**config.mk**
```make
export PLATFORM = ihp-sg13g2
export DESIGN_NAME = core_mem_arbiter
export DESIGN_NICKNAME = d
export VERILOG_FILES = /design/src/rtl/core_mem_arbiter.sv
export SDC_FILE = /design/constraint.sdc
export NUM_CORES = 1
export LEC_CHECK = 0
export BUFFER_PORTS_ARGS = -buffer_cell sg13g2_buf_2
export CORE_ASPECT_RATIO = 0.8
export CORE_UTILIZATION = 45
export CTS_BUF_LIST = sg13g2_buf_2
export DETAILED_ROUTE_END_ITERATION = 6
export GPL_TIMING_DRIVEN = 0
export MAX_ROUTING_LAYER = Metal4
export PLACE_DENSITY = 0.85
export SKIP_CTS_REPAIR_TIMING = 1
export SYNTH_ARGS = -nofsm -noshare
export SYNTH_HDL_FRONTEND = slang
export SYNTH_SLANG_ARGS = --single-unit
```
**constraint.sdc**
```tcl
create_clock -name clk_i -period 1.4 [get_ports clk_i]
set_input_delay 0.28 -clock clk_i [delete_from_list [all_inputs] [get_ports clk_i]]
set_output_delay 0.28 -clock clk_i [all_outputs]
set_load 0.01 [all_outputs]
```
**src/rtl/core_mem_arbiter.sv**
```systemverilog
// Single-port memory arbiter serialising instruction fetches and data accesses onto one memory port.
// Define ARB_ROUND_ROBIN_EN for round-robin tie-breaking; otherwise data wins every tie.
module core_mem_arbiter #(
    parameter int DATA_WIDTH = 32,
    parameter int TIMEOUT    = 16
) (
    input  logic                  clk_i,
    input  logic                  rst_ni,
    input  logic                  inst_req_i,
    input  logic [DATA_WIDTH-1:0] inst_address_i,
    output logic [DATA_WIDTH-1:0] inst_o,
    output logic                  inst_valid_o,
    input  logic                  data_req_i,
    input  logic                  data_we_i,
    input  logic [DATA_WIDTH-1:0] data_address_i,
    input  logic [DATA_WIDTH-1:0] w_data_i,
    output logic [DATA_WIDTH-1:0] r_data_o,
    output logic                  data_valid_o,
    output logic                  acc_err_o,
    output logic                  mem_csn_o,
    output logic                  mem_we_o,
    output logic [DATA_WIDTH-1:0] mem_address_o,
    output logic [DATA_WIDTH-1:0] mem_wdata_o,
    input  logic [DATA_WIDTH-1:0] mem_rdata_i,
    input  logic                  mem_ready_i
);

    typedef enum logic [1:0] {
        IDLE,
        BUSY,
        DONE
    } state_e;

    localparam logic [7:0] TIMEOUT_CNT = 8'(TIMEOUT);

    state_e                  state_q, state_d;
    logic                    winner_data_q, winner_data_d;
    logic [7:0]              cnt_q, cnt_d;
    logic                    mem_csn_q, mem_csn_d;
    logic                    mem_we_q, mem_we_d;
    logic [DATA_WIDTH-1:0]   mem_address_q, mem_address_d;
    logic [DATA_WIDTH-1:0]   mem_wdata_q, mem_wdata_d;
    logic [DATA_WIDTH-1:0]   inst_q, inst_d;
    logic [DATA_WIDTH-1:0]   r_data_q, r_data_d;
    logic                    inst_valid_q, inst_valid_d;
    logic                    data_valid_q, data_valid_d;
    logic                    acc_err_q, acc_err_d;
    logic                    grant_data;
    logic                    any_req;

    assign any_req = inst_req_i | data_req_i;

`ifdef ARB_ROUND_ROBIN_EN
    logic last_grant_data_q, last_grant_data_d;

    // On a tie the port that did not win last time is served.
    assign grant_data = data_req_i & (~inst_req_i | ~last_grant_data_q);

    always_comb begin
        last_grant_data_d = last_grant_data_q;
        if (state_q == IDLE && any_req) begin
            last_grant_data_d = grant_data;
        end
    end

    always_ff @(posedge clk_i or negedge rst_ni) begin
        if (!rst_ni) begin
            last_grant_data_q <= 1'b1;
        end else begin
            last_grant_data_q <= last_grant_data_d;
        end
    end
`else
    assign grant_data = data_req_i;
`endif

    always_comb begin
        state_d       = state_q;
        winner_data_d = winner_data_q;
        cnt_d         = cnt_q;
        mem_csn_d     = mem_csn_q;
        mem_we_d      = mem_we_q;
        mem_address_d = mem_address_q;
        mem_wdata_d   = mem_wdata_q;
        inst_d        = inst_q;
        r_data_d      = r_data_q;
        inst_valid_d  = 1'b0;
        data_valid_d  = 1'b0;
        acc_err_d     = 1'b0;

        case (state_q)
            IDLE: begin
                if (any_req) begin
                    winner_data_d = grant_data;
                    mem_csn_d     = 1'b0;
                    mem_we_d      = grant_data & data_we_i;
                    mem_address_d = grant_data ? data_address_i : inst_address_i;
                    mem_wdata_d   = grant_data ? w_data_i : '0;
                    cnt_d         = 8'd0;
                    state_d       = BUSY;
                end
            end
            BUSY: begin
                // A late ready on the abort cycle still completes the access normally.
                if (mem_ready_i || cnt_q == TIMEOUT_CNT) begin
                    if (!winner_data_q) begin
                        inst_d = mem_ready_i ? mem_rdata_i : '0;
                    end else if (!mem_we_q) begin
                        r_data_d = mem_ready_i ? mem_rdata_i : '0;
                    end
                    acc_err_d    = ~mem_ready_i;
                    inst_valid_d = ~winner_data_q;
                    data_valid_d = winner_data_q;
                    mem_csn_d    = 1'b1;
                    state_d      = DONE;
                end else begin
                    cnt_d = cnt_q + 8'd1;
                end
            end
            DONE: begin
                state_d = IDLE;
            end
            default: begin
                state_d = IDLE;
            end
        endcase
    end

    always_ff @(posedge clk_i or negedge rst_ni) begin
        if (!rst_ni) begin
            state_q       <= IDLE;
            winner_data_q <= 1'b0;
            cnt_q         <= 8'd0;
            mem_csn_q     <= 1'b1;
            mem_we_q      <= 1'b0;
            mem_address_q <= '0;
            mem_wdata_q   <= '0;
            inst_q        <= '0;
            r_data_q      <= '0;
            inst_valid_q  <= 1'b0;
            data_valid_q  <= 1'b0;
            acc_err_q     <= 1'b0;
        end else begin
            state_q       <= state_d;
            winner_data_q <= winner_data_d;
            cnt_q         <= cnt_d;
            mem_csn_q     <= mem_csn_d;
            mem_we_q      <= mem_we_d;
            mem_address_q <= mem_address_d;
            mem_wdata_q   <= mem_wdata_d;
            inst_q        <= inst_d;
            r_data_q      <= r_data_d;
            inst_valid_q  <= inst_valid_d;
            data_valid_q  <= data_valid_d;
            acc_err_q     <= acc_err_d;
        end
    end

    assign inst_o        = inst_q;
    assign inst_valid_o  = inst_valid_q;
    assign r_data_o      = r_data_q;
    assign data_valid_o  = data_valid_q;
    assign acc_err_o     = acc_err_q;
    assign mem_csn_o     = mem_csn_q;
    assign mem_we_o      = mem_we_q;
    assign mem_address_o = mem_address_q;
    assign mem_wdata_o   = mem_wdata_q;

endmodule

```
==> results.yml, run 1 <==
outcome:
  status: "finished, violations left"
  violations: "fanout limit"
die:
  die_height_um: 182.4
  fp.dieW_um: 219.3
  fp.coreArea_mm2: 0.02641
  tap_cells: 0
  initial_utilization: 0.4630
  fp-row-count: 38
  top_level_ports: 267
  floorplan.die_area_mm2: 0.04001
drt:
  routed-via-count: 6893
  final_antenna_net_count: 0
  detail_route.iter0.violations: 517
  dr.pass1.iters: 4
  routed_vias_inst: 5.797
  drt-total-wl_um: 34380
  routed-wl-metal4_um: 1643
  metal2_length_um: 17830
  wire_length_per_cell_um: 28.92
  wl_metal3_um: 14910
  highest-signal-layer: "Metal4"
  post-route-drc-count: 0
synthesis:
  synthTopCellsByCount: "144 x sg13g2_dfrbpq_1, 138 x sg13g2_inv_1, 98 x sg13g2_o21ai_1"
  syn-instance-count: 741
  synth_ff_type: "sg13g2_dfrbpq_1"
  synth_fp_nets: 875
  synth.most_common_cell: "sg13g2_dfrbpq_1"
  synth.yosys.seq_area_share: 0.5770
  netlist_area_mm2: 0.01223
  synth_area_per_cell_um2: 16.50
  yosys.area_share.simple: 0.1217
  synth_comb_area_leader: "compound AO/OA/AOI/OAI gates"
  synth_compound_gate_area_share: 0.1799
  yosys.area_share.xor_xnor: 0.002374
  synth.area.mux_share: 0.002968
  synth-warning-count: 1
  synth_top_cell_by_area: "sg13g2_dfrbpq_1"
  post_synth_num_cell_types: 30
  synth-seq-cells: 144
  post_synth_main_area_contributors: "sg13g2_dfrbpq_1 58%, sg13g2_o21ai_1 7.3%, sg13g2_a21oi_1 7.1%"
  synth_top_area_share: 0.5770
cells_and_area:
  insertedDiodeCount: 0
  p_r_area_growth_vs_syn_pct: 34.50
  utilization: 0.6228
  finish.net_count: 1309
  final_layout_size_suffix_gt1_frac: 0.3028
sta:
  worst_pin_slew_ns: 0.2585
  finalSetupTns_ns: 0
  period_utilization: 0.9404
  maxSlewHeadroom: 0.8969
  layout_setup_ws_ns: 0.08338
  period_minus_slack_ns: 1.317
  fmax_mhz: 759.5
  final-setup-viol-count: 0
  fin_worst_skew_ns: 0.03363
  fanout_violations: 1
  maxSlewViolCount: 0
  final-hold-violation-count: 0
  rsz0062_at_grt: "true"
critical_path:
  critical_path_arrival_ns: 1.61
  timing.rr.start: "cnt_q[6]"
  r2r_end: "inst_o[18]"
  end_kind: "flop"
  reg_to_reg_setup_timing_slack_ns: 0.08
  r2r_cells: 10
  worst-setup-path-type: "in2reg"
  worstPathMaxFanout: 8
  cp.required_ns: 1.70
  setup.worst_path.start_class: "primary input"
  crit_path_start: "mem_ready_i"
  crit_path_to: "r_data_o[28]"
cts:
  cts-buffers-inserted: 49
  clk-insertion-delay-late_ns: 0.47
  cts_sinks: 144
  ctsRootBufferMaster: "sg13g2_buf_2"
  clock_tree.buffer_depth: 3
  cts.htree.levels: 5
  clock_tree_from_tritoncts: "done"
  clk_transition_reported_paths_ns: 0.07
grt:
  grt_first_pass_wirelength_um: 48650
  gr-total-overflow: 0
  via_count_of_the_first_global_routing_pass: 6798
  grt_start_max_net_pins: 17
  globalRouteTotalUtil: 0.1465
  grt_antenna_before_repair: 0
pwr:
  p_total_mw: 15.68
  power.density_cell_area_mw_per_mm2: 953.4
  swShare: 0.3084
  worst_ir_drop_vdd_uv: 16340
  clock_group_share_of_total_power: 0.115
  p_leak_nw: 736.0
  power.combinational.fraction: 0.344
  p_int_mw: 10.84
  switching_power_mw: 4.836
  sequentialPowerShare: 0.541
place:
  gp_congestion: 0.7276
  port_buffers: 265
  place_hpwl_um: 26410
  placement.setup.worst_slack_ns: -0.3219
min_path:
  hold_path_class: "in2reg"
flow_run:
  max_cap_violations: 0
-- cell type report --
type / count / area, um2
fill: 1365 / 9961
clock inverter: 16 / 87.09
clock buffer: 49 / 444.5
sequential: 144 / 7058
timing repair buffer: 383 / 3680
inverter: 138 / 751.2
multi-input combinational: 404 / 3758
buffer: 55 / 667.7
-- placed cells by master (no fill, tap or decap), types with 5 or more instances in the layout --
cell / netlist / final
sg13g2_a21oi_1: 96 / 96
sg13g2_a22oi_1: 33 / 33
sg13g2_buf_1: 22 / 91
sg13g2_buf_2: 20 / 338
sg13g2_buf_4: 4 / 6
sg13g2_buf_8: 5 / 6
sg13g2_dfrbpq_1: 144 / 142
sg13g2_dlygate4sd3_1: 0 / 42
sg13g2_inv_1: 138 / 154
sg13g2_nand2_1: 34 / 34
sg13g2_nand3_1: 5 / 5
sg13g2_nand3b_1: 5 / 5
sg13g2_nand4_1: 5 / 5
sg13g2_nor2_1: 8 / 7
sg13g2_nor2b_1: 34 / 34
sg13g2_nor3_1: 67 / 67
sg13g2_o21ai_1: 98 / 98
-- stage by stage --
step	cell area, um2	std cells	hold slack, ns
floorplan	12230	741	0.2875
finish	16450	1189	0.05207
global route	16450	1189	0.003030
detailed placement	15170	1080	0.2750
CTS	15700	1145	-0.01879
global placement	14630	1006	0.2718
-- layer usage --
metal,global-route usage,vias to the layer above
Metal1,-,3438
Metal2,0.2600,3200
Metal3,0.1713,255
Metal4,0.001211,0
Metal5,-,-
-- worst min path at each step --
stage | startpoint | to | cells past startpoint
after floorplan | mem_address_o[0] | mem_address_o[0] | 2
after global placement | mem_address_o[24] | mem_address_o[24] | 2
after detailed placement | mem_address_o[11] | mem_address_o[11] | 2
after CTS | mem_ready_i | acc_err_o | 2
after global routing | data_address_i[19] | mem_address_o[19] | 3
final | data_address_i[27] | mem_address_o[27] | 3
-- cell families after synthesis --
family                    after synthesis
AOI/OAI and AO/OA                     233
DFF                                   144
and+or+nand+nor                       167
xor gates and xnor gates                2
buffers and inverters                 193
muxes                                   2
-- state kept, by name, indices dropped and copies added (netlist names) --
| register | count |
|---|---|
| data_valid_o | 1 |
| cnt_q | 8 |
| mem_csn_o | 1 |
| inst_o | 32 |
| mem_wdata_o | 32 |
| winner_data_q | 1 |
| mem_address_o | 32 |
| acc_err_o | 1 |
| state_q | 2 |
| mem_we_o | 1 |
| r_data_o | 32 |
| inst_valid_o | 1 |
-- worst max-delay path, cell delays in order --
cell and delay (ns):
sg13g2_dlygate4sd3_1 0.36, sg13g2_buf_4 0.11, sg13g2_nand3b_1 0.10, sg13g2_buf_2 0.11
sg13g2_buf_2 0.12, sg13g2_buf_2 0.11, sg13g2_buf_1 0.15, sg13g2_nor3_1 0.14
sg13g2_a21oi_1 0.06, sg13g2_o21ai_1 0.06
-- power by group through the flow --
stage / logic [mW] / clock network [mW] / registers, mW
floorplan: 2.38 / 0 / 8.75
global placement: 4.82 / 0 / 8.50
detailed placement: 5.27 / 0 / 8.54
CTS: 5.27 / 1.78 / 8.47
global route: 5.91 / 1.97 / 8.62
finish: 5.39 / 1.80 / 8.49
Note: power is estimated with default switching activity, not from simulation.
==> inputs of run 2 (changes only) <==
- CORE_UTILIZATION: 45 -> 40
- PLACE_DENSITY: 0.85 -> 0.78
==> run 2 against run 1 <==
Against the previous run:
- the flow still finishes with violations (fanout limit)
- largest cell class unchanged
- largest power group unchanged
- sequential share of layout area down 0.10 points
- clock skew down 0.013 ns
- die area up 10%
==> results.yml, run 2 (synthesis gave the netlist of run 1 again) <==
outcome:
  status: "finished, violations left"
  violations: "fanout limit"
die:
  top_level_ports: 267
  fp-row-count: 41
  fp.coreArea_mm2: 0.03020
  initial_utilization: 0.4048
  floorplan.die_area_mm2: 0.04411
  fp.dieW_um: 230.5
  tap_cells: 0
  die_height_um: 191.4
min_path:
  timing.hold.worst.start: "data_address_i[18]"
  min_to: "mem_address_o[18]"
  hold_path_class: "in2reg"
  hold_depth: 3
critical_path:
  r2r_cells: 8
  end_kind: "flop"
  reg_to_reg_setup_timing_slack_ns: 0.10
  setup.worst_path.start_class: "primary input"
  worst-setup-path-type: "in2reg"
  critical_path_arrival_ns: 1.66
  cp.required_ns: 1.70
  timing.rr.start: "state_q[1]"
  worstPathMaxFanout: 8
  r2r_end: "r_data_o[22]"
cells_and_area:
  final_layout_size_suffix_gt1_frac: 0.3043
  mostFrequentLayoutCell: "sg13g2_buf_2"
  utilization: 0.5457
  insertedDiodeCount: 0
  layout.cells.most_common_list: "342 x sg13g2_buf_2, 154 x sg13g2_inv_1, 143 x sg13g2_dfrbpq_1"
  layout.cells.non_filler: 1193
  finish.net_count: 1313
  p_r_area_growth_vs_syn_pct: 34.78
cts:
  ctsRootBufferMaster: "sg13g2_buf_2"
  clk-insertion-delay-late_ns: 0.44
  clock_tree_from_tritoncts: "done"
  clk_transition_reported_paths_ns: 0.07
  cts.htree.levels: 5
  cts-buffers-inserted: 49
  cts_sinks: 144
  clock_tree.buffer_depth: 3
drt:
  dr.pass1.iters: 5
  routed_vias_inst: 5.718
  metal2_length_um: 17950
  routed-via-count: 6821
  detail_route.iter0.violations: 331
  routed-wl-metal4_um: 1233
  post-route-drc-count: 0
  drt-total-wl_um: 34590
  wl_metal3_um: 15410
  wire_length_per_cell_um: 28.99
  final_antenna_net_count: 0
sta:
  period_minus_slack_ns: 1.364
  worst_pin_slew_ns: 0.2666
  final-hold-violation-count: 0
  maxSlewHeadroom: 0.8937
  finalSetupTns_ns: 0
  fin_worst_skew_ns: 0.02089
  period_utilization: 0.9746
  layout_setup_ws_ns: 0.03559
  maxSlewViolCount: 0
  fmax_mhz: 732.9
  fanout_violations: 1
  final-setup-viol-count: 0
pwr:
  power.density_cell_area_mw_per_mm2: 950.6
  p_leak_nw: 962.1
  p_total_mw: 15.67
  worst_ir_drop_vdd_uv: 10920
place:
  place_hpwl_um: 26610
  gp_congestion: 0.7216
  dpl.cell_count: 1082
  placement.setup.worst_slack_ns: -0.2906
  port_buffers: 265
grt:
  grt_antenna_before_repair: 0
  gr-total-overflow: 0
  grt_first_pass_wirelength_um: 49220
  globalRouteTotalUtil: 0.1357
  via_count_of_the_first_global_routing_pass: 6878
  grt_start_max_net_pins: 17
flow_run:
  max_cap_violations: 0
-- run 2: layout make-up --
cell class	count	area, um2
multi-input cells	404	3765
repair buffers	387	3709
fillers	1693	13720
plain buffers	55	667.7
clock buffers	49	444.5
inverters	138	751.2
clock inverters	16	87.09
flip-flops and latches	144	7056
-- run 2: power by group --
part / switching (mW) / total (mW) / internal (mW)
clock network: 1.07 / 1.79 / 0.724
registers: 0.693 / 8.47 / 7.78
logic: 3.05 / 5.40 / 2.35
total: 4.81 / 15.7 / 10.9
-- run 2: per-stage QoR --
| step | hold slack [ns] | area [um2] |
|---|---|---|
| after global routing | -0.0001148 | 16480 |
| after global placement | 0.2714 | 14630 |
| after floorplan | 0.2875 | 12230 |
| after detailed placement | 0.2763 | 15180 |
| final | 0.05888 | 16480 |
| after CTS | -0.01090 | 15710 |
-- run 2: metal layers --
layer | vias up | GRT usage | part of all wire
Metal1 | 3446 | - | -
Metal2 | 3171 | 0.2329 | 0.52
Metal3 | 204 | 0.1639 | 0.45
Metal4 | 0 | 0.001314 | 0.036
Metal5 | - | - | 0
-- run 2: worst max-delay path, stage by stage --
cell                  delay (ns)
sg13g2_dlygate4sd3_1        0.35
sg13g2_buf_4                0.11
sg13g2_nand3b_1             0.09
sg13g2_buf_2                0.11
sg13g2_buf_1                0.15
sg13g2_buf_2                0.13
sg13g2_buf_1                0.16
sg13g2_nor3_1               0.13
sg13g2_a21oi_1              0.07
sg13g2_o21ai_1              0.07
-- run 2: worst max path at each step --
stage                  startpoint           endpoint  slack [ns]  depth (start not counted)
detailed placement       cnt_q[6]         inst_o[12]       -0.29                         10
CTS                      cnt_q[6]         inst_o[19]       -0.34                         10
finish                mem_ready_i       r_data_o[22]        0.04                         10
floorplan                cnt_q[6]         inst_o[10]        0.34                          8
global route        winner_data_q          inst_o[8]      -0.004                          7
global placement           rst_ni  mem_address_o[16]       -0.97                          1
==> inputs of run 3 (changes only) <==
- PLACE_DENSITY: 0.78 -> 0.67
==> run 3 against run 2 <==
Against the previous run:
- largest power group unchanged
- largest cell class unchanged
- critical endpoint is now inst_o[30]
- routed wire length decreased by 3.1%
- clock power barely moved
- the flow still finishes with violations (fanout limit)
- first-iteration DRC count grew 17%
==> results.yml, run 3 (synthesis gave the netlist of run 1 again) <==
outcome:
  status: "finished, violations left"
  violations: "fanout limit"
cts:
  cts_sinks: 144
  clock_tree_from_tritoncts: "done"
  cts-buffers-inserted: 49
  clock_tree.buffer_depth: 3
  clk-insertion-delay-late_ns: 0.43
  ctsRootBufferMaster: "sg13g2_buf_2"
  cts.htree.levels: 5
  clk_transition_reported_paths_ns: 0.06
cells_and_area:
  num-fill-cells: 1742
  finish.instance_area_mm2: 0.01648
  finish.net_count: 1313
  layout.cells.most_common_list: "338 x sg13g2_buf_2, 154 x sg13g2_inv_1, 141 x sg13g2_dfrbpq_1"
  p_r_area_growth_vs_syn_pct: 34.75
  insertedDiodeCount: 0
  final_layout_size_suffix_gt1_frac: 0.3026
  mostFrequentLayoutCell: "sg13g2_buf_2"
die:
  tap_cells: 0
  top_level_ports: 267
  floorplan.die_area_mm2: 0.04411
  fp.coreArea_mm2: 0.03020
  initial_utilization: 0.4048
  die_height_um: 191.4
  fp.dieW_um: 230.5
  fp-row-count: 41
critical_path:
  crit_path_to: "inst_o[30]"
  crit_path_start: "mem_ready_i"
  r2r_cells: 10
  setup.worst_path.start_class: "primary input"
  cp_num_cells: 10
  end_kind: "flop"
  worst_path_max_delay_cell: "sg13g2_dlygate4sd3_1"
  critical_path_arrival_ns: 1.62
  reg_to_reg_setup_timing_slack_ns: 0.12
  r2r_end: "inst_o[9]"
  critPathTopFamily: "buffers and inverters"
  cp.required_ns: 1.68
  cp_cell_sequence: "dlygate4sd3_1, buf_4, nand3b_1, buf_2, buf_2, buf_1, buf_1, nor3_1, a21oi_1, o21ai_1"
  worstPathMaxFanout: 8
  worstPathBufferInverterCount: 6
  worst-setup-path-type: "in2reg"
  timing.rr.start: "cnt_q[6]"
  max_stage_delay_ns: 0.35
sta:
  rsz0062_at_grt: "false"
  maxSlewViolCount: 0
  final-hold-violation-count: 0
  period_utilization: 0.9544
  layout_setup_ws_ns: 0.06387
  hold_ws_ns: 0.07303
  fin_worst_skew_ns: 0.01517
  final-setup-viol-count: 0
  fmax_mhz: 748.4
  worst_pin_slew_ns: 0.2849
  period_minus_slack_ns: 1.336
  finalSetupTns_ns: 0
  maxSlewHeadroom: 0.8864
  fanout_violations: 1
drt:
  routed-via-count: 6654
  post-route-drc-count: 0
  final_antenna_net_count: 0
  wire_length_per_cell_um: 28.11
  dr.pass1.iters: 4
  detail_route.iter0.violations: 386
  routed_vias_inst: 5.578
  drt-total-wl_um: 33530
grt:
  globalRouteTotalUtil: 0.1356
  grt_antenna_before_repair: 0
  via_count_of_the_first_global_routing_pass: 6741
  gr-total-overflow: 0
  grt_start_max_net_pins: 17
  grt_first_pass_wirelength_um: 49200
place:
  port_buffers: 265
  gp_congestion: 0.6970
  place_hpwl_um: 26350
  placedInstanceArea_mm2: 0.01518
  placement.setup.worst_slack_ns: -0.3556
min_path:
  hold_path_class: "in2reg"
  timing.hold.worst.start: "data_address_i[8]"
pwr:
  worst_ir_drop_vdd_uv: 10040
  p_leak_nw: 954.7
  power.density_cell_area_mw_per_mm2: 947.4
  p_total_mw: 15.61
flow_run:
  max_cap_violations: 0
## run 3: report_power, final
group / switching, mW / internal (mW)
clock: 1.07 / 0.724
sequential: 0.674 / 7.78
combinational: 3.00 / 2.36
## run 3: area by class of cell
cell class	instances	area [um2]	share of cell area
clock inverter	16	87.09	0.005286
timing repair buffer	387	3709	0.2251
multi-input combinational	404	3758	0.2281
sequential	144	7060	0.4285
buffer	55	667.7	0.04052
clock buffer	49	444.5	0.02698
inverter	138	751.2	0.04559
## run 3: metal layers
layer,vias up,routed length [um],share of wire,GRT usage
Metal4,0,876,0.026,0.0009096
Metal3,149,14880,0.44,0.1591
Metal2,3060,17770,0.53,0.2390
Metal1,3445,-,-,-
Metal5,-,0,0,-
## run 3: worst min-delay path by stage
stage                        end  cells past startpoint
2_1_floorplan   mem_address_o[0]                      2
3_3_place_gp    mem_address_o[1]                      2
3_5_place_dp   mem_address_o[23]                      2
4_1_cts          mem_wdata_o[15]                      3
5_1_grt        mem_address_o[20]                      3
6_report        mem_address_o[8]                      3
## run 3: worst register-to-register path, stage by stage (launching register included)
cell and delay, ns:
sg13g2_dfrbpq_2 0.21, sg13g2_nor4_2 0.13, sg13g2_nand4_1 0.14, sg13g2_buf_4 0.12, sg13g2_a21oi_2 0.08, sg13g2_buf_8 0.11
sg13g2_buf_16 0.08, sg13g2_buf_8 0.09, sg13g2_buf_16 0.08, sg13g2_buf_8 0.08, sg13g2_o21ai_1 0.05
## run 3: through the flow
stage | instances | util
after detailed placement | 1082 | 0.5027
final | 1193 | 0.5455
after global routing | 1193 | 0.5455
after floorplan | 741 | -
after CTS | 1147 | 0.5203
after global placement | 1006 | 0.4844
